$ cat src/rtl/gray_count_rx.sv
// Receive-side Gray counter endpoint: synchronize, convert, derive modular step, accumulate.
// Optional glitch filter enabled by defining GRAY_RX_GLITCH_FILTER_EN.
module gray_count_rx #(
  parameter int unsigned WIDTH       = 4,
  parameter int unsigned SYNC_STAGES = 2,
  parameter int unsigned MAX_STEP    = 7,
  parameter int unsigned ACC_WIDTH   = 16
) (
  input  logic                 clk2,
  input  logic                 reset_n,
  input  logic [WIDTH-1:0]     gray_in,
  input  logic                 clear,
  output logic [WIDTH-1:0]     count_bin,
  output logic [WIDTH-1:0]     delta,
  output logic                 upd,
  output logic [ACC_WIDTH-1:0] total,
  output logic                 overrun
);

  typedef enum logic [1:0] {INIT, PRIME, TRACK} state_t;

  localparam logic [WIDTH-1:0] MAX_STEP_W = WIDTH'(MAX_STEP);

  state_t                 state_q, state_d;
  logic [2:0]             init_cnt_q, init_cnt_d;
  logic [WIDTH-1:0]       sync_q [SYNC_STAGES];
  logic [WIDTH-1:0]       sync_d [SYNC_STAGES];
  logic [WIDTH-1:0]       conv;
  logic [WIDTH-1:0]       conv_q;
  logic [WIDTH-1:0]       count_bin_q, count_bin_d;
  logic [WIDTH-1:0]       delta_q, delta_d;
  logic                   upd_q, upd_d;
  logic [ACC_WIDTH-1:0]   total_q, total_d;
  logic                   overrun_q, overrun_d;
  logic [WIDTH-1:0]       step;
  logic [ACC_WIDTH:0]     sum;
  logic                   eval;
`ifdef GRAY_RX_GLITCH_FILTER_EN
  logic [WIDTH-1:0]       prev_q;
`endif

  always_comb begin
    sync_d[0] = gray_in;
    for (int unsigned i = 1; i < SYNC_STAGES; i++) begin
      sync_d[i] = sync_q[i-1];
    end
  end

  // Bit i of the binary value is the XOR of all Gray bits at or above i.
  always_comb begin
    conv = '0;
    for (int unsigned i = 0; i < WIDTH; i++) begin
      conv[i] = ^(sync_q[SYNC_STAGES-1] >> i);
    end
  end

`ifdef GRAY_RX_GLITCH_FILTER_EN
  always_comb eval = (conv_q == prev_q);
`else
  always_comb eval = 1'b1;
`endif

  always_comb begin
    step = conv_q - count_bin_q;
    sum  = {1'b0, total_q} + (ACC_WIDTH+1)'(step);
  end

  always_comb begin
    state_d     = state_q;
    init_cnt_d  = init_cnt_q;
    count_bin_d = count_bin_q;
    delta_d     = delta_q;
    upd_d       = 1'b0;
    total_d     = total_q;
    overrun_d   = overrun_q;
    case (state_q)
      INIT: begin
        if (init_cnt_q == 3'(SYNC_STAGES - 1)) begin
          state_d = PRIME;
        end else begin
          init_cnt_d = init_cnt_q + 3'd1;
        end
      end
      // Prime straight from the last sync stage so conv_q is already aligned in TRACK.
      PRIME: begin
        count_bin_d = conv;
        state_d     = TRACK;
      end
      TRACK: begin
        if (eval && (step != '0)) begin
          count_bin_d = conv_q;
          delta_d     = step;
          upd_d       = 1'b1;
          total_d     = sum[ACC_WIDTH] ? '1 : sum[ACC_WIDTH-1:0];
          if (step > MAX_STEP_W) begin
            overrun_d = 1'b1;
          end
        end
      end
      default: state_d = INIT;
    endcase
    if (clear) begin
      total_d   = '0;
      overrun_d = 1'b0;
    end
  end

  always_ff @(posedge clk2 or negedge reset_n) begin
    if (!reset_n) begin
      for (int unsigned i = 0; i < SYNC_STAGES; i++) begin
        sync_q[i] <= '0;
      end
      conv_q      <= '0;
      state_q     <= INIT;
      init_cnt_q  <= '0;
      count_bin_q <= '0;
      delta_q     <= '0;
      upd_q       <= 1'b0;
      total_q     <= '0;
      overrun_q   <= 1'b0;
`ifdef GRAY_RX_GLITCH_FILTER_EN
      prev_q      <= '0;
`endif
    end else begin
      for (int unsigned i = 0; i < SYNC_STAGES; i++) begin
        sync_q[i] <= sync_d[i];
      end
      conv_q      <= conv;
      state_q     <= state_d;
      init_cnt_q  <= init_cnt_d;
      count_bin_q <= count_bin_d;
      delta_q     <= delta_d;
      upd_q       <= upd_d;
      total_q     <= total_d;
      overrun_q   <= overrun_d;
`ifdef GRAY_RX_GLITCH_FILTER_EN
      prev_q      <= conv_q;
`endif
    end
  end

  assign count_bin = count_bin_q;
  assign delta     = delta_q;
  assign upd       = upd_q;
  assign total     = total_q;
  assign overrun   = overrun_q;

endmodule
$ cat config.mk
export PLATFORM = asap7
export DESIGN_NAME = gray_count_rx
export DESIGN_NICKNAME = d
export VERILOG_FILES = /design/src/rtl/gray_count_rx.sv
export SDC_FILE = /design/constraint.sdc
export NUM_CORES = 1
export LEC_CHECK = 0
export BUFFER_PORTS_ARGS = -buffer_cell BUFx4_ASAP7_75t_R
export CORE_MARGIN = 2
export CORE_UTILIZATION = 30
export CORNER = TC
export CTS_CLUSTER_DIAMETER = 40
export DETAILED_ROUTE_END_ITERATION = 6
export GPL_ROUTABILITY_DRIVEN = 0
export SLEW_MARGIN = 40
export SYNTH_ARGS = -nofsm -noshare
export SYNTH_HDL_FRONTEND = slang
export SYNTH_SLANG_ARGS = --single-unit
$ cat constraint.sdc
# times in ps, capacitances in fF
create_clock -name clk2 -period 620 [get_ports clk2]
set_clock_uncertainty 5 [all_clocks]
set_input_delay 31 -clock clk2 [delete_from_list [all_inputs] [get_ports clk2]]
set_output_delay 31 -clock clk2 [all_outputs]
set_load 10 [all_outputs]
; After elaboration in Yosys (flattened, before gate mapping)
; Index checks and enable logic that the tools add are counted.
[totals]
out_inout_bits = 26
wordCells = 51
latch_bits = 0
mem_bits_ro = 0
in_bits = 7
ram_bits = 0
reg_bits = 43
n_memories = 0
[op_classes]
bitwise = 2
div = 0
n_reduce_logical = 16
n_shift = 0
n_eq_ne = 5
multipliers = 0
order_cmp = 1
add_sub_neg = 3
n_mux = 14
[ops]
columns = operator, n
row1 = 16-bit 2-to-1 mux, 4
row2 = 16-bit by 4-bit adder with 17-bit output, 1
row3 = 4-bit XOR reduction, 4
row4 = 2-bit AND reduction, 5
row5 = 4-bit one-hot mux with 2 select lines, 1
row6 = 2-bit nonzero test, 4
row7 = 1-bit 2-to-1 mux, 6
row8 = 2-bit one-hot mux with 3 select lines, 1
row9 = "4-bit by 3-bit greater-than comparator with 1-bit output, second input constant", 1
row10 = 4-bit 2-to-1 mux, 1
row11 = "2-bit inequality test, second input constant", 2
row12 = 4-bit nonzero test, 1
row13 = 4-bit subtractor, 1
row14 = "3-bit by 1-bit adder with 3-bit output, second input constant", 1
row15 = "3-bit by 1-bit equality test with 1-bit output, second input constant", 1
row16 = 3-bit AND reduction, 1
row17 = "2-bit by 1-bit equality test with 1-bit output, second input constant", 1
row18 = "2-bit equality test, second input constant", 1
row19 = 2-bit logical NOT, 1
row20 = 2-bit 2-to-1 mux, 1
row21 = 1-bit inverter, 2

; Longest topological paths before layout
; Gate-level depths: netlist of the first run.
[depth]
word_depth = 6
mapped_depth = 15
depth_no_buf = 14

; Worst setup path before layout of the first run
; OpenSTA, ideal clock, no wires.
[synth_path]
kind = flip-flop to flip-flop
start = reg count_bin_q[1], in the netlist count_bin[1]
end = reg total_q[6], in the netlist total[6]
setup_ps = 28.0
path_buffers = 2
setup_slack_ps = 5.7
arrival_time_ps = 581.3
t_required_ps = 587.0
synth_period_minus_slack_ps = 614.3
stages_incl_launch_ff = 15
cell_sequence = DFFASRHQNx1 -> INVx1 -> FAx1 -> FAx1 -> INVx1 -> FAx1 -> INVx1 -> FAx1 -> OR4x1 -> OR4x1 -> OR2x2 -> BUFx3 -> AND3x1 -> BUFx3 -> AOI221x1
[synth_between]
elab_chain_cells = 6
word_cells_on_any_way = 9
classes_between = 2 x add/sub / 4 x mux / 3 x reduce/logical
[synth_lines]
columns = item, line
row1 = start: declaration, 30  ; logic [WIDTH-1:0] count_bin_q, count_bin_d;
row2 = start signal: assignment, 131  ; count_bin_q <= count_bin_d;
row3 = 4-bit subtractor (*), 64  ; step = conv_q - count_bin_q;
row4 = named net step[1], 35  ; logic [WIDTH-1:0] step;
row5 = 16-bit by 4-bit adder with 17-bit output, 65  ; sum = {1'b0, total_q} + (ACC_WIDTH+1)'(step);
row6 = 16-bit 2-to-1 mux, 94  ; total_d = sum[ACC_WIDTH] ? '1 : sum[ACC_WIDTH-1:0];
row7 = 16-bit 2-to-1 mux, 90  ; if (eval && (step != '0)) begin
row8 = 16-bit 2-to-1 mux, 76  ; case (state_q)
row9 = 16-bit 2-to-1 mux, 102  ; if (clear) begin
row10 = end signal: assignment, 134  ; total_q <= total_d;
row11 = end: declaration, 33  ; logic [ACC_WIDTH-1:0] total_q, total_d;
; The timed path passes the listed nets; every way through them passes the cells marked *. The select of a mux whose other input is x is not followed.
; A chain may end at the register's enable or synchronous reset.

; Worst setup path in the final report of the first run
[layout_path]
start = reg count_bin_q[0], in the netlist count_bin[0]
end = reg total_q[9], in the netlist total[9]
; Same word-level chain as after synthesis.

==> flow_metrics.tcl, run 1 <==
set metrics [dict create \
    status "finished clean" \
    clkPwrFrac_pct 13.3 \
    crit_chain "INVx2 -> AND2x2 -> FAx1 -> FAx1 -> INVx1 -> FAx1 -> INVx1 -> FAx1 -> OR4x1 -> OR4x1 -> OR2x2 -> AND3x1 -> AOI221x1" \
    grt_start_max_net_pins 43 \
    synth_seq_cells 43 \
    place_ws_ps 54.1 \
    synth_top_area_share_pct 45.3 \
    cp_top_family "simple AND/OR/NAND/NOR gates" \
    p_sw_mw 0.180 \
    yosys-top-cells-area "DFFASRHQNx1 (45%), AOI221x1 (7.9%), INVx1 (5.2%)" \
    p_per_area_mw_per_mm2 8610 \
    yosys.area.top_type "DFFASRHQNx1" \
    cts.sinks 43 \
    timing.rr.start "count_bin[0]" \
    min_path_type "in2reg" \
    min_period_over_period_pct 90.8 \
    period_needed_ps 563 \
    max_stage_delay_ps 72 \
    cp-start-kind "register" \
    diodes 0 \
    crit_arrival_ps 597 \
    fin_ws_ps 57.0 \
    cts_tree "done" \
    min-delay-start "gray_in[3]" \
    hpwl_um 520 \
    combPwrFrac_pct 61.0 \
    clk_latency_ps 58 \
    io_buffers 32 \
    critPathKind "reg2reg" \
    setup_viol_count_final 0 \
    path_common_cell "FAx1" \
    drt_wl_total_um 698 \
    core_sq_um 114 \
    ys_types 35 \
    critPathBufInv 3 \
    overflow 0 \
    relSlewSlack_pct 45.0 \
    syn_to_final_growth_pct 23.4 \
    crit_path_top_delay_cell "FAx1" \
    firstDrtPassIters 2 \
    synthFlopType "DFFASRHQNx1" \
    internal-power_mw 0.202 \
    via_per_inst 5.95 \
    maxSlewViolCount 0 \
    crit_fanout 8 \
    startpoint "count_bin[0]" \
    required_ps 654 \
    wire_per_inst_um 1.75 \
    finalHoldViolations 0 \
    root_buffer "BUFx4" \
    die_h_um 15.0 \
    synth_commonest_cells "DFFASRHQNx1 (43), INVx1 (43), AOI221x1 (14)" \
    rsz0062_at_grt "no" \
    yosys_warnings 1 \
    drt_iter0_markers 39 \
    sw_frac_of_total_pct 47.2 \
    fp.dieW_um 15.0 \
    cts.clk_slew.worst_paths_ps 28 \
    seq_area_frac_synth_pct 45.3 \
    cts_setup_buffers 0 \
    grt_usage_pct 3.88 \
    end_kind "register" \
    final_area_sq_um 44.4 \
    nets 331 \
    rows 39 \
    async_flop_share_pct 100 \
    vias 2375 \
    cap_violations 0 \
    cts_htree_levels 2 \
    drcViolationCount 0 \
    syn_inst 234 \
    grt_pass1_vias 2289 \
    ioPinCount 33 \
    grt_pass1_wl_um 1150 \
    drive_above_1_share_pct 29.6 \
    cts_buffers 5 \
    fmax_mhz 1780 \
    syn_area_sq_um 36.0 \
    ir_drop_mv 1.88 \
    synth.avg_cell_area_sq_um 0.154 \
    tns_ps 0 \
    antenna_left 0 \
    clockBufferDepth 2 \
    tightest_slew_ps 176 \
    initial_core_util_pct 31.5 \
    die_area_sq_um 224 \
    place_area_sq_um 42.7 \
    power_leakage_nw 29.8 \
    power.share.sequential_pct 25.7 \
]
-- final cells by class --
class / count / area (sq um)
Timing Repair Buffer: 47 / 4.46
Sequential cell: 43 / 16.3
Fill cell: 552 / 69.9
Clock inverter: 2 / 0.190
Tie cell: 43 / 1.88
Tap cell: 78 / 2.27
Clock buffer: 6 / 0.685
Multi-Input combinational cell: 134 / 16.5
Inverter: 46 / 2.07
-- tightest hold or removal path, stage by stage --
cell   delay [ps]
BUFx2          15
BUFx4          24
BUFx2          18
-- cells by family (layout without fill, tap and decap cells) --
logic type               Yosys count  in the layout  share of synthesized area, %
AND/OR/NAND/NOR                   68             68                          17.7
adder cells (fa/ha/maj)            4              4                          2.27
buffers and inverters             56            101                          8.59
flip-flops                        43             43                          45.3
AO/OA/AOI/OAI                     52             52                          21.4
other                              1             43                         0.122
XOR/XNOR                          10             10                          4.54
-- state kept, by name (all words and copies together), names as in the netlist --
register,cells
conv_q,4
count_bin,4
delta,4
init_cnt_q,3
overrun,1
state_q,2
sync_d,4
sync_q,4
total,16
upd,1
-- per-stage QoR --
stage	std cells	util [%]	hold WS, ps	power (mW)
3_3_place_gp	377	37.1	38.6	0.331
6_report	399	38.9	5.41	0.382
3_5_place_dp	379	37.3	38.6	0.335
5_1_grt	399	38.9	3.36	0.399
4_1_cts	399	38.9	5.14	0.386
2_1_floorplan	276	-	4.84	0.294
-- repair_timing --
| action | CTS | global route |
|---|---|---|
| hold endpoints to repair | 51 | 0 |
| hold buffers | 12 | 0 |
| resized for setup | 0 | 0 |
-- routing by layer --
layer	wire length [um]	up-vias	GRT usage, %	share of wire (%)
M1	-	915	-	-
M6	0	0	0	0
M5	8	0	0.711	1.1
M7	0	-	0	0
M4	47	19	1.67	6.7
M2	285	1365	8.49	41
M3	356	76	7.93	51
-- cell usage in the layout (no fill, tap or decap) --
cell	count
OR2x2	4
TIEHIx1	43
XOR2x2	6
INVx3	1
AOI221x1	14
AND4x1	2
XNOR2x2	2
INVx2	2
AOI211x1	6
OR5x1	3
OR4x1	9
AND3x1	8
INVx4	1
OAI21x1	2
AO221x1	4
AO211x2	3
BUFx2	12
NAND2x1	9
OA21x2	10
AO21x1	9
XNOR2x1	2
BUFx6f	1
BUFx3	2
OA211x2	2
NOR3x1	1
AO22x1	1
OR3x1	13
INVx5	1
BUFx4	37
NOR2x1	9
INVx1	43
AND2x4	1
FAx1	4
AND2x2	8
NAND2x2	1
BUFx8	1
DFFASRHQNx1	43
AOI21x1	1
-- power groups by stage --
stage / clock, mW / combinational, mW / sequential (mW)
2_1_floorplan: 0 / 0.196 / 0.0984
3_3_place_gp: 0 / 0.231 / 0.0999
3_5_place_dp: 0 / 0.234 / 0.100
4_1_cts: 0.0521 / 0.236 / 0.0981
5_1_grt: 0.0550 / 0.245 / 0.0992
6_report: 0.0508 / 0.233 / 0.0981
-- path summary, 6_finish.rpt --
path	end	slack (ps)	cells past startpoint
min in group asynchronous	total[12]	11	3
hold / removal	sync_d[3]	5	3
max in group asynchronous	upd	536	4
setup reg to reg	total[9]	57	13
setup / recovery	total[9]	57	13
hold reg to reg	sync_q[2]	40	1
(Power assumes the default switching activity.)
==> inputs of run 2 (changes only) <==
--- a/config.mk
+++ b/config.mk
@@ -12,6 +12,7 @@
 export CTS_CLUSTER_DIAMETER = 40
 export DETAILED_ROUTE_END_ITERATION = 6
 export GPL_ROUTABILITY_DRIVEN = 0
+export GPL_TIMING_DRIVEN = 0
 export SLEW_MARGIN = 40
 export SYNTH_ARGS = -nofsm -noshare
 export SYNTH_HDL_FRONTEND = slang
==> flow_metrics.tcl, run 2 (synthesis results as in run 1) <==
set metrics [dict create \
    cp-start-kind "register" \
    place_area_sq_um 43.3 \
    cts-resized-gates 0 \
    tightest_slew_ps 112 \
    wire_per_inst_um 1.79 \
    crit_path_top_delay_cell "DFFASRHQNx1" \
    instances_no_fill 405 \
    clk_latency_ps 58 \
    drcViolationCount 0 \
    grt_usage_pct 3.98 \
    core_sq_um 114 \
    dr_wl_m3_um 365 \
    place_ws_ps 2.28 \
    crit_fanout 8 \
    cp_top_family "simple AND/OR/NAND/NOR gates" \
    crit_chain "INVx2 -> AND2x2 -> FAx1 -> BUFx3 -> FAx1 -> INVx1 -> FAx1 -> INVx1 -> FAx1 -> OR4x1 -> OR4x1 -> OR2x2 -> BUFx3 -> AND3x1 -> BUFx3 -> AOI221x1" \
    layout_common_cells "INVx1 (43), DFFASRHQNx1 (43), TIEHIx1 (43)" \
    via_per_inst 5.96 \
    required_ps 654 \
    power_leakage_nw 30.9 \
    drt_wl_total_um 725 \
    crit_arrival_ps 616 \
    die_area_sq_um 224 \
    cts_htree_levels 2 \
    firstDrtPassIters 2 \
    routedLengthm2_um 301 \
    status "finished clean" \
    initial_core_util_pct 31.5 \
    rows 39 \
    fin_ws_ps 37.4 \
    grt_pass1_wl_um 1170 \
    fmax_mhz 1720 \
    cts_tree "done" \
    cts.clk_slew.worst_paths_ps 26 \
    cap_violations 0 \
    wl_m4_um 48 \
    path_common_cell "FAx1" \
    die_h_um 15.0 \
    post-route-util_pct 39.4 \
    ir_drop_mv 2.23 \
    min_period_over_period_pct 94.0 \
    diodes 0 \
    cts_buffers 5 \
    relSlewSlack_pct 64.9 \
    tns_ps 0 \
    dp.cells 385 \
    setup_viol_count_final 0 \
    rsz0062_at_grt "no" \
    end_kind "register" \
    drt_iter0_markers 32 \
    nets 337 \
    clockBufferDepth 2 \
    overflow 0 \
    root_buffer "BUFx4" \
    hold_ws_ps 7.36 \
    ioPinCount 33 \
    critPathKind "reg2reg" \
    finalHoldViolations 0 \
    drive_above_1_share_pct 30.9 \
    total_power_mw 0.390 \
    antenna_left 0 \
    final_area_sq_um 45.0 \
    syn_to_final_growth_pct 25.1 \
    largest_reg_flops 16 \
    fp.dieW_um 15.0 \
    io_buffers 31 \
    max_stage_delay_ps 69 \
    hpwl_um 535 \
    maxSlewViolCount 0 \
    p_per_area_mw_per_mm2 8670 \
    period_needed_ps 583 \
    grt_pass1_vias 2308 \
    cts.sinks 43 \
    critPathBufInv 6 \
    min_path_type "in2reg" \
    grt_start_max_net_pins 44 \
    vias 2412 \
]
## run 2: changes by cell type in the layout (fill, tap and decap cells not counted), sizes merged
cell | before | now
BUF | 53 | 60
INV | 48 | 47
## run 2: cell type report
type / count / area, sq um
repair buffers: 43 / 4.05
multi-input cells: 134 / 16.5
inverters: 46 / 2.07
well taps: 78 / 2.27
plain buffers: 10 / 1.02
tie cells: 43 / 1.88
clock inverters: 1 / 0.0875
flip-flops and latches: 43 / 16.3
fillers: 585 / 69.3
clock buffers: 7 / 0.787
## run 2: worst reg2reg max path, delay by kind of cell, from the launching register on
family	cells	stage delay [ps]
fa+ha+maj	4	131
flops	1	69
compound gates	1	22
simple gates	5	199
buf+inv	6	139
## run 2: metal layers
layer	global-route usage, %	up-vias	part of all wire (%)
M1	-	928	-
M2	8.75	1384	42
M3	8.24	82	50
M4	1.55	18	6.6
M5	0.782	0	1.2
M6	0	0	0
M7	0	-	0
## run 2: worst paths after layout
path                               from         to  slack (ps)  depth (start not counted)
max                        count_bin[0]   total[4]          37                         16
min                          gray_in[1]  sync_d[1]           7                          3
max reg2reg                count_bin[0]   total[4]          37                         16
min reg2reg                   sync_d[2]  sync_q[2]          40                          1
max in group asynchronous       reset_n  conv_q[0]         562                          3
min in group asynchronous       reset_n  total[13]          11                          3
## run 2: repair_timing
action	in CTS	in global routing
endpoints found under the hold margin	52	14
setup buffers	1	0
endpoints found under the setup margin	2	0
hold buffers	10	1
## run 2: where the power goes
part           leakage, nW  internal, mW  switching [mW]
sequential            7.15        0.0860          0.0116
clock                 1.07        0.0238          0.0281
combinational         22.7        0.0997           0.141
total                 30.9         0.210           0.181
==> inputs of run 3 (changes only) <==
--- a/config.mk
+++ b/config.mk
@@ -13,6 +13,7 @@
 export DETAILED_ROUTE_END_ITERATION = 6
 export GPL_ROUTABILITY_DRIVEN = 0
 export GPL_TIMING_DRIVEN = 0
+export PLACE_DENSITY = 0.58
 export SLEW_MARGIN = 40
 export SYNTH_ARGS = -nofsm -noshare
 export SYNTH_HDL_FRONTEND = slang
==> flow_metrics.tcl, run 3 (synthesis results as in run 1) <==
set metrics [dict create \
    status "finished clean" \
    io_buffers 31 \
    crit_path_top_delay_cell "DFFASRHQNx1" \
    cts_buffers 5 \
    diodes 0 \
    tns_ps 0 \
    min_period_over_period_pct 94.7 \
    ioPinCount 33 \
    tightest_slew_ps 112 \
    instances_no_fill 405 \
    rsz0062_at_grt "no" \
    nets 337 \
    maxSlewViolCount 0 \
    finalHoldViolations 0 \
    nFillCells 562 \
    cp-start-kind "register" \
    firstDrtPassIters 2 \
    cts_htree_levels 2 \
    vias 2448 \
    final_area_sq_um 45.0 \
    power_leakage_nw 30.9 \
    cts.clk_slew.worst_paths_ps 29 \
    period_needed_ps 587 \
    critPathKind "reg2reg" \
    rrSetupSlack_ps 33 \
    cts.sinks 43 \
    antenna_left 0 \
    path_common_cell "FAx1" \
    syn_to_final_growth_pct 25.1 \
    place_area_sq_um 43.3 \
    clockBufferDepth 2 \
    max_stage_delay_ps 70 \
    grt_pass1_wl_um 1160 \
    layout_common_cells "INVx1 (43), DFFASRHQNx1 (43), TIEHIx1 (43)" \
    register_area_sq_um 16.3 \
    dp.cells 385 \
    multi_input_area_sq_um 16.5 \
    hpwl_um 528 \
    fmax_mhz 1700 \
    root_buffer "BUFx4" \
    drt_iter0_markers 52 \
    min-delay-start "gray_in[1]" \
    grt_pass1_vias 2233 \
    fp.dieW_um 15.0 \
    required_ps 654 \
    place_ws_ps 3.26 \
    post-route-util_pct 39.4 \
    timing.rr.start "count_bin[0]" \
    wire_per_inst_um 1.78 \
    crit_chain "INVx2 -> AND2x2 -> FAx1 -> BUFx3 -> FAx1 -> INVx1 -> FAx1 -> INVx1 -> FAx1 -> OR4x1 -> OR4x1 -> OR2x2 -> BUFx3 -> AND3x1 -> BUFx3 -> AOI221x1" \
    overflow 0 \
    via_per_inst 6.04 \
    rows 39 \
    drt_wl_total_um 719 \
    crit_fanout 8 \
    min_path_type "in2reg" \
    cap_violations 0 \
    die_h_um 15.0 \
    relSlewSlack_pct 65.1 \
    largest_reg_flops 16 \
    crit_arrival_ps 621 \
    drcViolationCount 0 \
    clk_latency_ps 59 \
    initial_core_util_pct 31.5 \
    end_kind "register" \
    drive_above_1_share_pct 30.9 \
    p_per_area_mw_per_mm2 8650 \
    core_sq_um 114 \
    grt_start_max_net_pins 44 \
    cts_tree "done" \
    startpoint "count_bin[0]" \
    ir_drop_mv 2.27 \
    fin_ws_ps 32.9 \
    grt_usage_pct 3.94 \
    die_area_sq_um 224 \
    setup_viol_count_final 0 \
]
-- run 3: worst paths after layout --
| kind | endpoint | depth (start not counted) |
|---|---|---|
| max | total[4] | 16 |
| min | sync_d[1] | 3 |
| max reg2reg | total[4] | 16 |
| min reg2reg | sync_q[3] | 1 |
| max in group asynchronous | count_bin[1] | 3 |
| min in group asynchronous | delta[3] | 3 |
-- run 3: power by group --
part           switching (mW)  internal [mW]  total (mW)  leakage (nW)
logic                   0.141         0.0997       0.241          22.7
registers              0.0116         0.0860      0.0976          7.15
clock network          0.0294         0.0219      0.0513          1.07
-- run 3: per-stage QoR --
step	hold WS, ps	total power, mW
finish	5.66	0.390
global route	3.05	0.406
CTS	0.481	0.390
detailed placement	38.6	0.339
global placement	38.5	0.338
floorplan	4.84	0.294
-- run 3: repair_timing --
action,4_1_cts,5_1_grt
setup buffers,0,1
endpoints found under the setup margin,0,9
endpoints found under the hold margin,52,13
hold buffers,10,1
gates resized for setup,0,0
-- run 3: worst max-delay path, delay by kind of cell, from the launching register on --
kind | cells | cell delay [ps]
compound gates | 1 | 19
fa+ha+maj | 4 | 133
buf+inv | 6 | 139
flops | 1 | 70
simple gates | 5 | 196
-- run 3: metal layers --
layer  wire length [um]  up-vias  GRT usage (%)
M7                    0        -              0
M6                    0        0              0
M5                    9        0          0.675
M4                   45       22           1.41
M3                  360       81           8.13
M2                  303     1418           8.88
M1                    -      927              -
-- run 3: layout make-up --
cell class | count | area share (%)
clock inverters | 2 | 0.421
multi-input cells | 134 | 36.8
well taps | 78 | 5.05
plain buffers | 10 | 2.27
tie cells | 43 | 4.18
inverters | 46 | 4.60
repair buffers | 43 | 9.00
clock buffers | 6 | 1.52
flip-flops and latches | 43 | 36.2
